## config.mk

```make
export PLATFORM = asap7
export DESIGN_NAME = mcpu_ctrl_fsm
export DESIGN_NICKNAME = d
export VERILOG_FILES = /design/src/rtl/mcpu_ctrl_fsm.sv
export SDC_FILE = /design/constraint.sdc
export NUM_CORES = 1
export LEC_CHECK = 0
export ABC_AREA = 1
export BUFFER_PORTS_ARGS = -buffer_cell BUFx2_ASAP7_75t_R
export CAP_MARGIN = 20
export CORE_MARGIN = 1.5
export CORE_UTILIZATION = 30
export CORNER = TC
export CTS_CLUSTER_SIZE = 20
export DETAILED_ROUTE_END_ITERATION = 7
export GPL_ROUTABILITY_DRIVEN = 0
export PLACE_DENSITY = 0.47
export RECOVER_POWER = 50
export SYNTH_ARGS = -nofsm -noshare
export SYNTH_HDL_FRONTEND = slang
export SYNTH_SLANG_ARGS = --single-unit
```

## constraint.sdc

```tcl
# times in ps, capacitances in fF
create_clock -name clk -period 550 [get_ports clk]
set_input_delay 110 -clock clk [delete_from_list [all_inputs] [get_ports clk]]
set_output_delay 110 -clock clk [all_outputs]
set_load 0.5 [all_outputs]
```

## src/rtl/mcpu_ctrl_fsm.sv

```systemverilog
// rtl/mcpu_ctrl_fsm.sv - multi-cycle MIPS control FSM (optional MCPU_CTRL_MEM_WAIT_EN memory handshake)
module mcpu_ctrl_fsm #(
    parameter int ICNT_W = 32
) (
    input  logic              clk,
    input  logic              rst,
    input  logic [5:0]        opcode,
    input  logic [5:0]        funct,
    input  logic              zero,
    input  logic              mem_ready,
    output logic              pc_ce,
    output logic              ir_ce,
    output logic              mdr_ce,
    output logic              ab_ce,
    output logic              aluout_ce,
    output logic              mem_rd,
    output logic              mem_wr,
    output logic              iord,
    output logic              reg_wr,
    output logic              reg_dst,
    output logic              mem_to_reg,
    output logic              alu_src_a,
    output logic [1:0]        alu_src_b,
    output logic [2:0]        alu_ctrl,
    output logic [1:0]        pc_src,
    output logic              illegal,
    output logic [3:0]        state,
    output logic [ICNT_W-1:0] instr_cnt
);

    typedef enum logic [3:0] {
        S_IF    = 4'd0,
        S_ID    = 4'd1,
        S_MADDR = 4'd2,
        S_MRD   = 4'd3,
        S_MWB   = 4'd4,
        S_MWR   = 4'd5,
        S_REX   = 4'd6,
        S_RWB   = 4'd7,
        S_BEQ   = 4'd8,
        S_JMP   = 4'd9,
        S_IEX   = 4'd10,
        S_IWB   = 4'd11
    } state_t;

    localparam logic [2:0] ALU_ADD = 3'b010;
    localparam logic [2:0] ALU_SUB = 3'b110;
    localparam logic [2:0] ALU_AND = 3'b000;
    localparam logic [2:0] ALU_OR  = 3'b001;
    localparam logic [2:0] ALU_SLT = 3'b111;

    state_t cur, nxt;
    logic   ill_q, ill_nxt;
    logic   retire;
    logic   mem_done;
    logic   funct_ok;
    logic [2:0] rex_ctrl;

`ifdef MCPU_CTRL_MEM_WAIT_EN
    assign mem_done = mem_ready;
`else
    logic unused_mem_ready;
    assign unused_mem_ready = mem_ready;
    assign mem_done = 1'b1;
`endif

    always_comb begin
        funct_ok = 1'b1;
        rex_ctrl = ALU_ADD;
        case (funct)
            6'h20:   rex_ctrl = ALU_ADD;
            6'h22:   rex_ctrl = ALU_SUB;
            6'h24:   rex_ctrl = ALU_AND;
            6'h25:   rex_ctrl = ALU_OR;
            6'h2A:   rex_ctrl = ALU_SLT;
            default: funct_ok = 1'b0;
        endcase
    end

    always_comb begin
        {pc_ce, ir_ce, mdr_ce, ab_ce, aluout_ce} = '0;
        {mem_rd, mem_wr, iord}                   = '0;
        {reg_wr, reg_dst, mem_to_reg}            = '0;
        alu_src_a = 1'b0;
        alu_src_b = 2'b00;
        alu_ctrl  = ALU_ADD;
        pc_src    = 2'b00;
        nxt       = S_IF;
        ill_nxt   = 1'b0;
        retire    = 1'b0;
        case (cur)
            S_IF: begin
                mem_rd    = 1'b1;
                ir_ce     = mem_done;
                pc_ce     = mem_done;
                alu_src_b = 2'b01;
                nxt       = mem_done ? S_ID : S_IF;
            end
            S_ID: begin
                ab_ce     = 1'b1;
                aluout_ce = 1'b1;
                alu_src_b = 2'b11;
                case (opcode)
                    6'h23, 6'h2B:        nxt = S_MADDR;
                    6'h00:               nxt = S_REX;
                    6'h04:               nxt = S_BEQ;
                    6'h02:               nxt = S_JMP;
                    6'h08, 6'h0C, 6'h0D: nxt = S_IEX;
                    default:             ill_nxt = 1'b1;
                endcase
            end
            S_MADDR: begin
                alu_src_a = 1'b1;
                alu_src_b = 2'b10;
                aluout_ce = 1'b1;
                nxt       = (opcode == 6'h2B) ? S_MWR : S_MRD;
            end
            S_MRD: begin
                mem_rd = 1'b1;
                iord   = 1'b1;
                mdr_ce = mem_done;
                nxt    = mem_done ? S_MWB : S_MRD;
            end
            S_MWB: begin
                reg_wr     = 1'b1;
                mem_to_reg = 1'b1;
                retire     = 1'b1;
            end
            S_MWR: begin
                mem_wr = 1'b1;
                iord   = 1'b1;
                nxt    = mem_done ? S_IF : S_MWR;
                retire = mem_done;
            end
            S_REX: begin
                alu_src_a = 1'b1;
                aluout_ce = 1'b1;
                alu_ctrl  = rex_ctrl;
                nxt       = funct_ok ? S_RWB : S_IF;
                ill_nxt   = ~funct_ok;
            end
            S_RWB: begin
                reg_wr  = 1'b1;
                reg_dst = 1'b1;
                retire  = 1'b1;
            end
            S_BEQ: begin
                alu_src_a = 1'b1;
                alu_ctrl  = ALU_SUB;
                pc_src    = 2'b01;
                pc_ce     = zero;
                retire    = 1'b1;
            end
            S_JMP: begin
                pc_src = 2'b10;
                pc_ce  = 1'b1;
                retire = 1'b1;
            end
            S_IEX: begin
                alu_src_a = 1'b1;
                alu_src_b = 2'b10;
                aluout_ce = 1'b1;
                alu_ctrl  = (opcode == 6'h0C) ? ALU_AND :
                            (opcode == 6'h0D) ? ALU_OR  : ALU_ADD;
                nxt       = S_IWB;
            end
            S_IWB: begin
                reg_wr = 1'b1;
                retire = 1'b1;
            end
            default: nxt = S_IF;
        endcase
        // Reset must silence every strobe at once, not just from the next edge.
        if (rst) begin
            {pc_ce, ir_ce, mdr_ce, ab_ce, aluout_ce} = '0;
            {mem_rd, mem_wr, iord}                   = '0;
            {reg_wr, reg_dst, mem_to_reg}            = '0;
            alu_src_a = 1'b0;
            alu_src_b = 2'b00;
            alu_ctrl  = 3'b000;
            pc_src    = 2'b00;
        end
    end

    always_ff @(posedge clk or posedge rst) begin
        if (rst) begin
            cur       <= S_IF;
            ill_q     <= 1'b0;
            instr_cnt <= '0;
        end else begin
            cur   <= nxt;
            ill_q <= ill_nxt;
            if (retire)
                instr_cnt <= instr_cnt + {{(ICNT_W-1){1'b0}}, 1'b1};
        end
    end

    assign state   = cur;
    assign illegal = ill_q;

endmodule
```

==> flow_summary.json, run 1 <==
{
  "crit_cells": 7,
  "worstReg2RegEnd": "instr_cnt[7]",
  "grtUsagem3_pct": 10.82,
  "path_buf_inv": 3,
  "cp_max_fo": 6,
  "status": "completed",
  "die_y_um": 15.24,
  "clockPowerShare_pct": 24.2,
  "ys_warn_count": 1,
  "crit_slowest_cell": "DFFASRHQNx1",
  "min_to": "instr_cnt[8]",
  "diodes": 0,
  "yosysSeqAreaShare_pct": 31.21,
  "post_drt_via_cell_ratio": 5.746,
  "fin_worst_skew_ps": 4.526,
  "cts_max_level": 2,
  "crit_type": "reg -> out",
  "drv_cap": 0,
  "firstDrtPassIters": 2,
  "clk_latency_ps": 57,
  "crit_path_end_kind": "primary output",
  "pwr_density_cell_mw_per_mm2": 3801,
  "fill_cells": 816,
  "fp.dieArea_um2": 232.2,
  "cts_root_buffer": "BUFx4",
  "peakVddDrop_v": 0.0009836,
  "hold_depth": 1,
  "dp_slack_ps": 170.0,
  "power_leakage_uw": 0.03873,
  "min-delay-start": "instr_cnt[8]",
  "die_x_um": 15.24,
  "grt_start_max_net_pins": 38,
  "drt_iter0_markers": 46,
  "reg2reg_slack_ps": 150,
  "gr-usage-m4_pct": 1.779,
  "drive_gt1_share_pct": 27.00,
  "grt_usage_pct": 5.277,
  "grt_pass1_wl_mm": 1.553,
  "place_hpwl_um": 826.2,
  "synth_cells": 366,
  "rsz0062_at_grt": "false",
  "p_comb_share_pct": 42.3,
  "dp.cells": 555,
  "synthDistinctLibCells": 30,
  "drc": 0,
  "stdcell_count": 562,
  "startpoint_type": "flop",
  "power.share.switching_pct": 41.28,
  "initial_core_util_pct": 30.99,
  "postCtsSetupBuffers": 0,
  "netlist_area_um2": 44.94,
  "cts_tree": "built",
  "required_ps": 440,
  "fin_tns_setup_ps": 0,
  "cts_hold_buf": 0,
  "crit_path_cell_trace": "INVx6, NOR2x1, AND2x2, INVx1, OR4x1, AOI21x1, BUFx2",
  "fp-row-count": 44,
  "avgSynthCellArea_um2": 0.1228,
  "min_path_type": "reg -> reg",
  "critPathLaunch": "state[0]",
  "wl_per_cell_um": 1.772,
  "nets": 490,
  "post-route-period-util_pct": 81.52,
  "wl_um": 996,
  "cts_resized": 0,
  "fp.coreArea_um2": 145.0,
  "clock-sinks": 37,
  "crit_arrival_ps": 338,
  "reg2reg_depth": 8,
  "vias": 3229,
  "cp_slowest_stage_delay_ps": 95,
  "switching_power_uw": 85.14,
  "clk_path_buf_depth": 2,
  "max_slew.worst_pin.slew_ps": 182.6,
  "register_area_um2": 14.03,
  "top_level_ports": 72,
  "finalSetupViolCount": 0,
  "hold_viol_final": 0,
  "cellInternalPower_uw": 121.1,
  "r2r-start": "state[0]",
  "overflow": 0,
  "grt-busiest-layer": "M2",
  "cts_buffers": 5,
  "fin_ws_ps": 101.7,
  "slew_viol_final": 0,
  "place.port_buffers": 70,
  "grt_pass1_vias": 3093,
  "ys_seq_elements": 37,
  "min_period_ps": 448.3,
  "ant_nets": 0,
  "multi_input_area_um2": 26.94,
  "relSlewSlack_pct": 42.95,
  "grt_use_m2_pct": 11.33,
  "fmax_mhz": 2230,
  "syn2layout_area_growth_pct": 20.76,
  "crit_family": "simple AND/OR/NAND/NOR gates",
  "clk_pin_slew_worst_paths_ps": 24,
  "power_frac_seq_pct": 33.5
}
-- routing by layer --
layer | vias up | part of all wire, % | wire length [µm]
M4 | 45 | 6.8 | 68
M2 | 1753 | 40 | 401
M7 | - | 0 | 0
M3 | 129 | 49 | 489
M6 | 0 | 0 | 0
M5 | 0 | 3.6 | 36
M1 | 1302 | - | -
-- cell type report --
class,count,area share [%]
timing repair buffer,71,9.538
sequential,37,25.85
tap,88,4.729
multi-input combinational,252,49.65
tie,37,2.982
clock buffer,7,1.397
inverter,70,5.857
-- synthesized netlist by cell type --
cell,number,area [µm²]
INVx4,1,0.08748
AND3x1,13,1.137
DFFASRHQNx1,37,14.03
OR4x1,1,0.1021
OA21x2,8,0.8165
BUFx6f,2,0.2916
XOR2x2,20,3.208
AOI211x1,1,0.1750
NAND2x2,2,0.2916
AOI21x1,15,1.750
NOR2x1,67,5.861
BUFx3,2,0.1750
NAND2x1,52,4.549
NAND3x1,18,2.887
NOR2x2,1,0.1458
OR3x1,6,0.5249
AND2x2,12,1.050
AND4x2,3,0.3499
INVx2,1,0.05832
AND4x1,5,0.5103
BUFx2,2,0.1458
OR2x2,2,0.1750
NOR3x2,1,0.2916
NOR3x1,11,1.764
AO21x1,7,0.6124
INVx6,1,0.1166
TIEHIx1,1,0.04374
OAI21x1,6,0.6998
INVx1,67,2.931
XNOR2x2,1,0.1604
-- cells by family after synthesis --
group | count (synthesis) | share of synthesized area (%)
flip-flops | 37 | 31.21
AO/OA/AOI/OAI | 37 | 9.020
XOR/XNOR | 21 | 7.495
AND/OR/NAND/NOR | 194 | 43.71
other | 1 | 0.09734
buffers and inverters | 76 | 8.469
-- worst max path at each step --
stage | slack [ps] | to
floorplan | 130 | iord
global placement | 171 | alu_ctrl[1]
detailed placement | 170 | alu_ctrl[1]
CTS | 116 | alu_ctrl[2]
global route | 87 | alu_ctrl[2]
finish | 102 | alu_ctrl[2]
-- per-stage QoR --
step | instance area [µm²] | utilization, % | power [µW] | hold WS, ps
final | 54.27 | 37.43 | 206.2 | 63.69
after global routing | 54.27 | 37.43 | 216.8 | 66.15
after CTS | 54.43 | 37.54 | 211.3 | 64.41
after detailed placement | 53.67 | 37.02 | 160.5 | 64.96
after global placement | 53.67 | 37.02 | 160.4 | 64.77
after floorplan | 46.51 | - | 137.2 | 61.98
-- layout by cell type (no fill, tap or decap), drive strengths merged --
cell / n
AND2: 12
AND3: 13
AND4: 8
AO21: 7
AOI21: 15
AOI211: 1
BUF: 78
DFFASRHQN: 37
INV: 70
NAND2: 54
NAND3: 18
NOR2: 68
NOR3: 12
OA21: 8
OAI21: 6
OR2: 2
OR3: 6
OR4: 1
TIEHI: 37
XNOR2: 1
XOR2: 20
-- flip-flops by register name (all words and copies together), names as in the netlist --
signal / flops
illegal: 1
instr_cnt: 32
state: 4
-- worst reg2reg max path, delay by kind of cell (launching register included) --
kind	cells	stage delay, ps
AND/OR/NAND/NOR	5	243
flip-flops	1	95
buffers and inverters	2	35
AO/OA/AOI/OAI	1	25
-- power by group through the flow --
stage / clock, µW / sequential [µW] / combinational, µW
6_report: 49.9 / 69.1 / 87.2
5_1_grt: 54.2 / 70.0 / 92.5
4_1_cts: 52.0 / 69.5 / 89.7
3_5_place_dp: 0 / 71.1 / 89.4
3_3_place_gp: 0 / 71.1 / 89.3
2_1_floorplan: 0 / 67.8 / 69.4
(Power assumes the default switching activity.)
==> inputs of run 2 (changes only) <==
Settings changed: ABC_AREA 1 to 0, PLACE_DENSITY 0.47 to 0.49.
Clock period 550 ps to 415 ps, I/O delays scaled along.
==> run 2 against run 1 <==
  * Via count shrank 20%
  * Non-clock buffer count grew 7
  * Die area shrank 21%
  * Wire length shrank 27%
  * Critical endpoint is now aluout_ce
  * Hold slack lost 1.8 ps
  * Clock power grew 10%
  * Synthesized area shrank 25%
  * Clock-buffer cell count is the same
  * Sequential power grew 32%
  * Clock skew grew 0.22 ps
  * Global-route usage shrank 0.41 points
==> flow_summary.json, run 2 <==
{
  "vias": 2579,
  "finalSetupViolCount": 0,
  "yosysTopAreaCell": "DFFASRHQNx1",
  "grt_pass1_wl_mm": 1.175,
  "synth_top_area_share_pct": 41.83,
  "place_area_um2": 42.27,
  "ant_nets": 0,
  "layout_common_cells": "BUFx2 (79), INVx1 (46), DFFASRHQNx1 (37), TIEHIx1 (37), XNOR2x2 (26)",
  "clk_pin_slew_worst_paths_ps": 30,
  "overflow": 0,
  "clk_path_buf_depth": 2,
  "max_slew.worst_pin.slew_ps": 192.3,
  "m3WireLength_um": 362,
  "fin_tns_setup_ps": 0,
  "hold_viol_final": 0,
  "nets": 373,
  "netlist_area_um2": 33.53,
  "clockPowerShare_pct": 23.1,
  "fp.dieArea_um2": 184.2,
  "synth_most_common_cell": "INVx1",
  "fin_worst_skew_ps": 4.751,
  "rsz0062_at_grt": "false",
  "power_frac_seq_pct": 38.1,
  "slew_viol_final": 0,
  "firstDrtPassIters": 3,
  "fin_ws_ps": 17.10,
  "detailroute.wirelength.m4_um": 49,
  "fmax_mhz": 2513,
  "power_leakage_uw": 0.03441,
  "cts_tree": "built",
  "cts_buffers": 5,
  "ys_warn_count": 1,
  "crit_path_end_kind": "primary output",
  "dp.cells": 423,
  "die_y_um": 13.57,
  "yosysSeqAreaShare_pct": 41.83,
  "initial_core_util_pct": 31.04,
  "stdcell_count": 433,
  "cts_root_buffer": "BUFx2",
  "switching_power_uw": 87.88,
  "pwr_density_cell_mw_per_mm2": 5554,
  "drc": 0,
  "wl_um": 727,
  "drive_gt1_share_pct": 38.66,
  "crit_type": "reg -> out",
  "wl_per_cell_um": 1.679,
  "largest_reg_flops": 32,
  "cts_hold_buf": 0,
  "fill_cells": 602,
  "cp_max_fo": 13,
  "wl_m2_um": 278,
  "power.share.switching_pct": 36.77,
  "ys_seq_elements": 37,
  "place_hpwl_um": 572.6,
  "synthDistinctLibCells": 27,
  "crit_arrival_ps": 315,
  "relSlewSlack_pct": 39.90,
  "grt_usage_pct": 4.868,
  "synth_top_cells_by_count": "INVx1 (46), DFFASRHQNx1 (37), XNOR2x2 (26)",
  "p_comb_share_pct": 38.8,
  "drv_cap": 0,
  "synth_area_leaders": "DFFASRHQNx1 (42%), XNOR2x2 (12%), INVx1 (6.0%)",
  "clock-sinks": 37,
  "cts_max_level": 2,
  "min_period_ps": 397.9,
  "peakVddDrop_v": 0.001527,
  "post_drt_via_cell_ratio": 5.956,
  "synth_cells": 245,
  "final_common_cell": "BUFx2",
  "dp_slack_ps": 43.22,
  "status": "completed",
  "fp-row-count": 38,
  "required_ps": 332,
  "synth_ff_type": "DFFASRHQNx1",
  "min_path_type": "in -> reg",
  "top_level_ports": 72,
  "regMostFlops": "instr_cnt",
  "design_area_um2": 43.03,
  "avgSynthCellArea_um2": 0.1369,
  "fp.coreArea_um2": 108.0,
  "place.port_buffers": 70,
  "grt_start_max_net_pins": 45,
  "total_power_uw": 239.0,
  "startpoint_type": "flop",
  "postSynth.asyncResetShare_pct": 100.0,
  "diodes": 0,
  "post-route-period-util_pct": 95.88,
  "die_x_um": 13.57,
  "syn2layout_area_growth_pct": 28.30,
  "clk_latency_ps": 51,
  "cellInternalPower_uw": 151.1,
  "grt_pass1_vias": 2497,
  "drt_iter0_markers": 39
}
[run 2: changes by cell type after synthesis, sizes merged, moves of 6 or more]
cell | previous run | this run
NOR2 | 68 | 10
NAND2 | 54 | 3
XNOR2 | 1 | 30
INV | 70 | 46
XOR2 | 20 | 0
NAND3 | 18 | 0
AOI21 | 15 | 2
OR4 | 1 | 14
NOR3 | 12 | 0
OR3 | 6 | 16
OR5 | 0 | 8
AO21 | 7 | 13
[run 2: through the flow]
stage	util, %	hold WS, ps
6_report	39.82	61.86
5_1_grt	39.82	58.30
4_1_cts	39.69	59.91
3_5_place_dp	39.12	76.37
3_3_place_gp	39.12	75.22
2_1_floorplan	-	72.35
[run 2: path summary, 6_finish.rpt]
| check | to | cells after the start | slack (ps) | startpoint |
|---|---|---|---|---|
| setup / recovery | aluout_ce | 6 | 17 | state[0] |
| hold / removal | state[1] | 3 | 62 | opcode[4] |
| setup reg to reg | instr_cnt[25] | 5 | 37 | instr_cnt[0] |
| hold reg to reg | instr_cnt[20] | 2 | 74 | instr_cnt[20] |
| max in group asynchronous | instr_cnt[22] | 3 | 274 | rst |
| min in group asynchronous | state[2] | 3 | 97 | rst |
[run 2: cell type report]
type	instances	area (µm²)	area share, %
flip-flops and latches	37	14.03	32.60
inverters	46	2.012	4.676
clock buffers	7	0.6124	1.423
multi-input cells	152	16.78	39.00
repair buffers	78	5.759	13.39
well taps	76	2.216	5.151
tie cells	37	1.618	3.761
[run 2: worst max-delay path, stage by stage, from the launching register on]
cell and delay (ps):
DFFASRHQNx1 103, INVx1 38, AND2x2 35, AO21x1 23, AO22x1 26, AND2x2 19
BUFx2 20
[run 2: repair_timing]
action,in CTS,in global routing
gates resized for setup,0,0
setup endpoints to repair,0,1
setup buffers,0,3
[run 2: power groups by stage]
stage	clock network (µW)	logic [µW]	registers, µW
4_1_cts	56.9	92.9	91.5
3_5_place_dp	0	92.7	93.9
2_1_floorplan	0	67.8	87.6
5_1_grt	59.7	99.0	92.0
3_3_place_gp	0	92.7	94.1
6_report	55.1	92.8	91.1
[run 2: cells by family after synthesis]
logic type,count (synthesis),synth area share [%]
AO/OA/AOI/OAI,33,10.48
XOR/XNOR,30,14.52
adder cells (fa/ha/maj),1,0.3913
buffers and inverters,55,8.000
flip-flops,37,41.83
other,1,0.1304
AND/OR/NAND/NOR,88,24.65
[run 2: layer usage]
metal / part of all wire, % / global-route usage (%)
M2: 38 / 10.34
M3: 50 / 9.907
M4: 6.7 / 1.849
M5: 5.0 / 1.654
M6: 0 / 0
M7: 0 / 0
==> inputs of run 3 (changes only) <==
Settings changed: CORE_UTILIZATION 30 to 24, PLACE_DENSITY 0.49 to 0.41.
==> run 3 against run 2 <==
  * Clock-buffer cell count stayed put
  * Via count rose by 0.31%
  * Critical path depth unchanged
  * Core utilization fell by 8.2 points
  * Clock skew shrank 0.92 ps
  * Register-to-register slack got worse by 7 ps
  * Power grew 4.9%
  * Sequential power decreased by 1%
  * Die area rose by 19%
  * Flip-flop and latch count did not move
  * Cell count is 1.6% higher
  * Wire length increased by 6.7%
==> flow_summary.json, run 3 (synthesis results as in run 2) <==
{
  "cts_resized": 0,
  "status": "completed",
  "min_period_ps": 401.9,
  "startpoint_type": "flop",
  "top_level_ports": 72,
  "relSlewSlack_pct": 68.53,
  "vias": 2587,
  "regMostFlops": "instr_cnt",
  "path_buf_inv": 2,
  "grt_pass1_vias": 2492,
  "clk_pin_slew_worst_paths_ps": 22,
  "cts_max_level": 2,
  "cp_max_fo": 7,
  "rsz0062_at_grt": "false",
  "wl_per_cell_um": 1.764,
  "m3WireLength_um": 375,
  "cts_tree": "built",
  "register_area_um2": 14.03,
  "grt_start_max_net_pins": 45,
  "overflow": 0,
  "wl_m2_um": 319,
  "hold_viol_final": 0,
  "die_y_um": 14.82,
  "crit_path_end_kind": "primary output",
  "ant_nets": 0,
  "clk_path_buf_depth": 2,
  "slew_viol_final": 0,
  "min_path_type": "in -> reg",
  "wl_um": 776,
  "peakVddDrop_v": 0.001421,
  "die_x_um": 14.82,
  "post-route-period-util_pct": 96.84,
  "layout_common_cells": "BUFx2 (73), INVx1 (46), DFFASRHQNx1 (37), TIEHIx1 (37), XNOR2x2 (26)",
  "fp-row-count": 43,
  "drt_iter0_markers": 29,
  "fin_tns_setup_ps": 0,
  "clk_latency_ps": 55,
  "cts_root_buffer": "BUFx4",
  "firstDrtPassIters": 2,
  "grt_usage_pct": 4.242,
  "power_leakage_uw": 0.03412,
  "postCtsSetupBuffers": 0,
  "crit_family": "simple AND/OR/NAND/NOR gates",
  "drc": 0,
  "post_drt_via_cell_ratio": 5.880,
  "pwr_density_cell_mw_per_mm2": 5794,
  "largest_reg_flops": 32,
  "nets": 370,
  "fp.dieArea_um2": 219.6,
  "detailroute.wirelength.m4_um": 48,
  "grt_pass1_wl_mm": 1.237,
  "fin_worst_skew_ps": 3.834,
  "syn2layout_area_growth_pct": 29.04,
  "r2r-start": "instr_cnt[0]",
  "crit_slowest_cell": "DFFASRHQNx1",
  "place.port_buffers": 70,
  "total_power_uw": 250.7,
  "diodes": 0,
  "fill_cells": 722,
  "clock-sinks": 37,
  "critPathLaunch": "state[3]",
  "fp.coreArea_um2": 136.7,
  "max_slew.worst_pin.slew_ps": 100.7,
  "crit_path_cell_trace": "INVx1, AND2x2, AND5x1, AO21x1, AND4x1, BUFx2",
  "worst_hold_slack_ps": 61.60,
  "cts_buffers": 5,
  "crit_arrival_ps": 319,
  "place_hpwl_um": 608.4,
  "final_common_cell": "BUFx2",
  "final_util_pct": 31.66,
  "cp_slowest_stage_delay_ps": 77,
  "min-delay-start": "opcode[4]",
  "initial_core_util_pct": 24.54,
  "drv_cap": 0,
  "cts_hold_buf": 0,
  "fmax_mhz": 2488,
  "crit_type": "reg -> out",
  "multi_input_area_um2": 16.78,
  "required_ps": 332,
  "finalSetupViolCount": 0,
  "drive_gt1_share_pct": 38.14
}
[run 3: cell types whose count changed in the layout (fill, tap and decap cells not counted)]
cell    previous run  this run
BUFx2             79        73
BUFx3              5         2
BUFx4              0         5
BUFx6f             0         1
[run 3: report_power, final]
group	total [µW]	switching [µW]	internal (µW)
logic	95.2	43.9	51.3
clock network	65.6	33.4	32.2
registers	89.9	12.2	77.7
total	251	89.4	161
[run 3: worst reg2reg max path: cells and delay by family (launching register included)]
family	cells	stage delay, ps
xor+xnor	1	30
flops	1	74
simple gates	4	267
[run 3: cell type report]
class,instances,area share [%]
inverters,46,4.650
well taps,86,5.795
repair buffers,75,12.87
clock buffers,7,1.752
multi-input cells,152,38.78
flip-flops and latches,37,32.41
tie cells,37,3.740
[run 3: metrics by stage]
step | std cells | area, µm² | worst slack [ps]
2_1_floorplan | 281 | 35.12 | 63.77
3_3_place_gp | 433 | 42.56 | 33.11
3_5_place_dp | 433 | 42.56 | 32.13
4_1_cts | 440 | 43.32 | 11.28
5_1_grt | 440 | 43.27 | 0.1101
6_report | 440 | 43.27 | 13.09
[run 3: path summary, 6_finish.rpt]
check	slack [ps]	cells past startpoint	to
worst max-delay path	13	6	alu_ctrl[0]
worst min-delay path	62	3	state[1]
worst max register to register	29	5	instr_cnt[25]
worst min register to register	75	2	instr_cnt[20]
max in group asynchronous	320	3	instr_cnt[26]
min in group asynchronous	65	3	state[2]
[run 3: per-layer routing]
layer / global-route usage, % / vias up / share of wire (%)
M7: 0 / - / 0
M5: 1.401 / 0 / 4.1
M4: 1.510 / 48 / 6.2
M3: 8.272 / 99 / 48
M6: 0 / 0 / 0
M2: 9.515 / 1442 / 41
M1: - / 998 / -
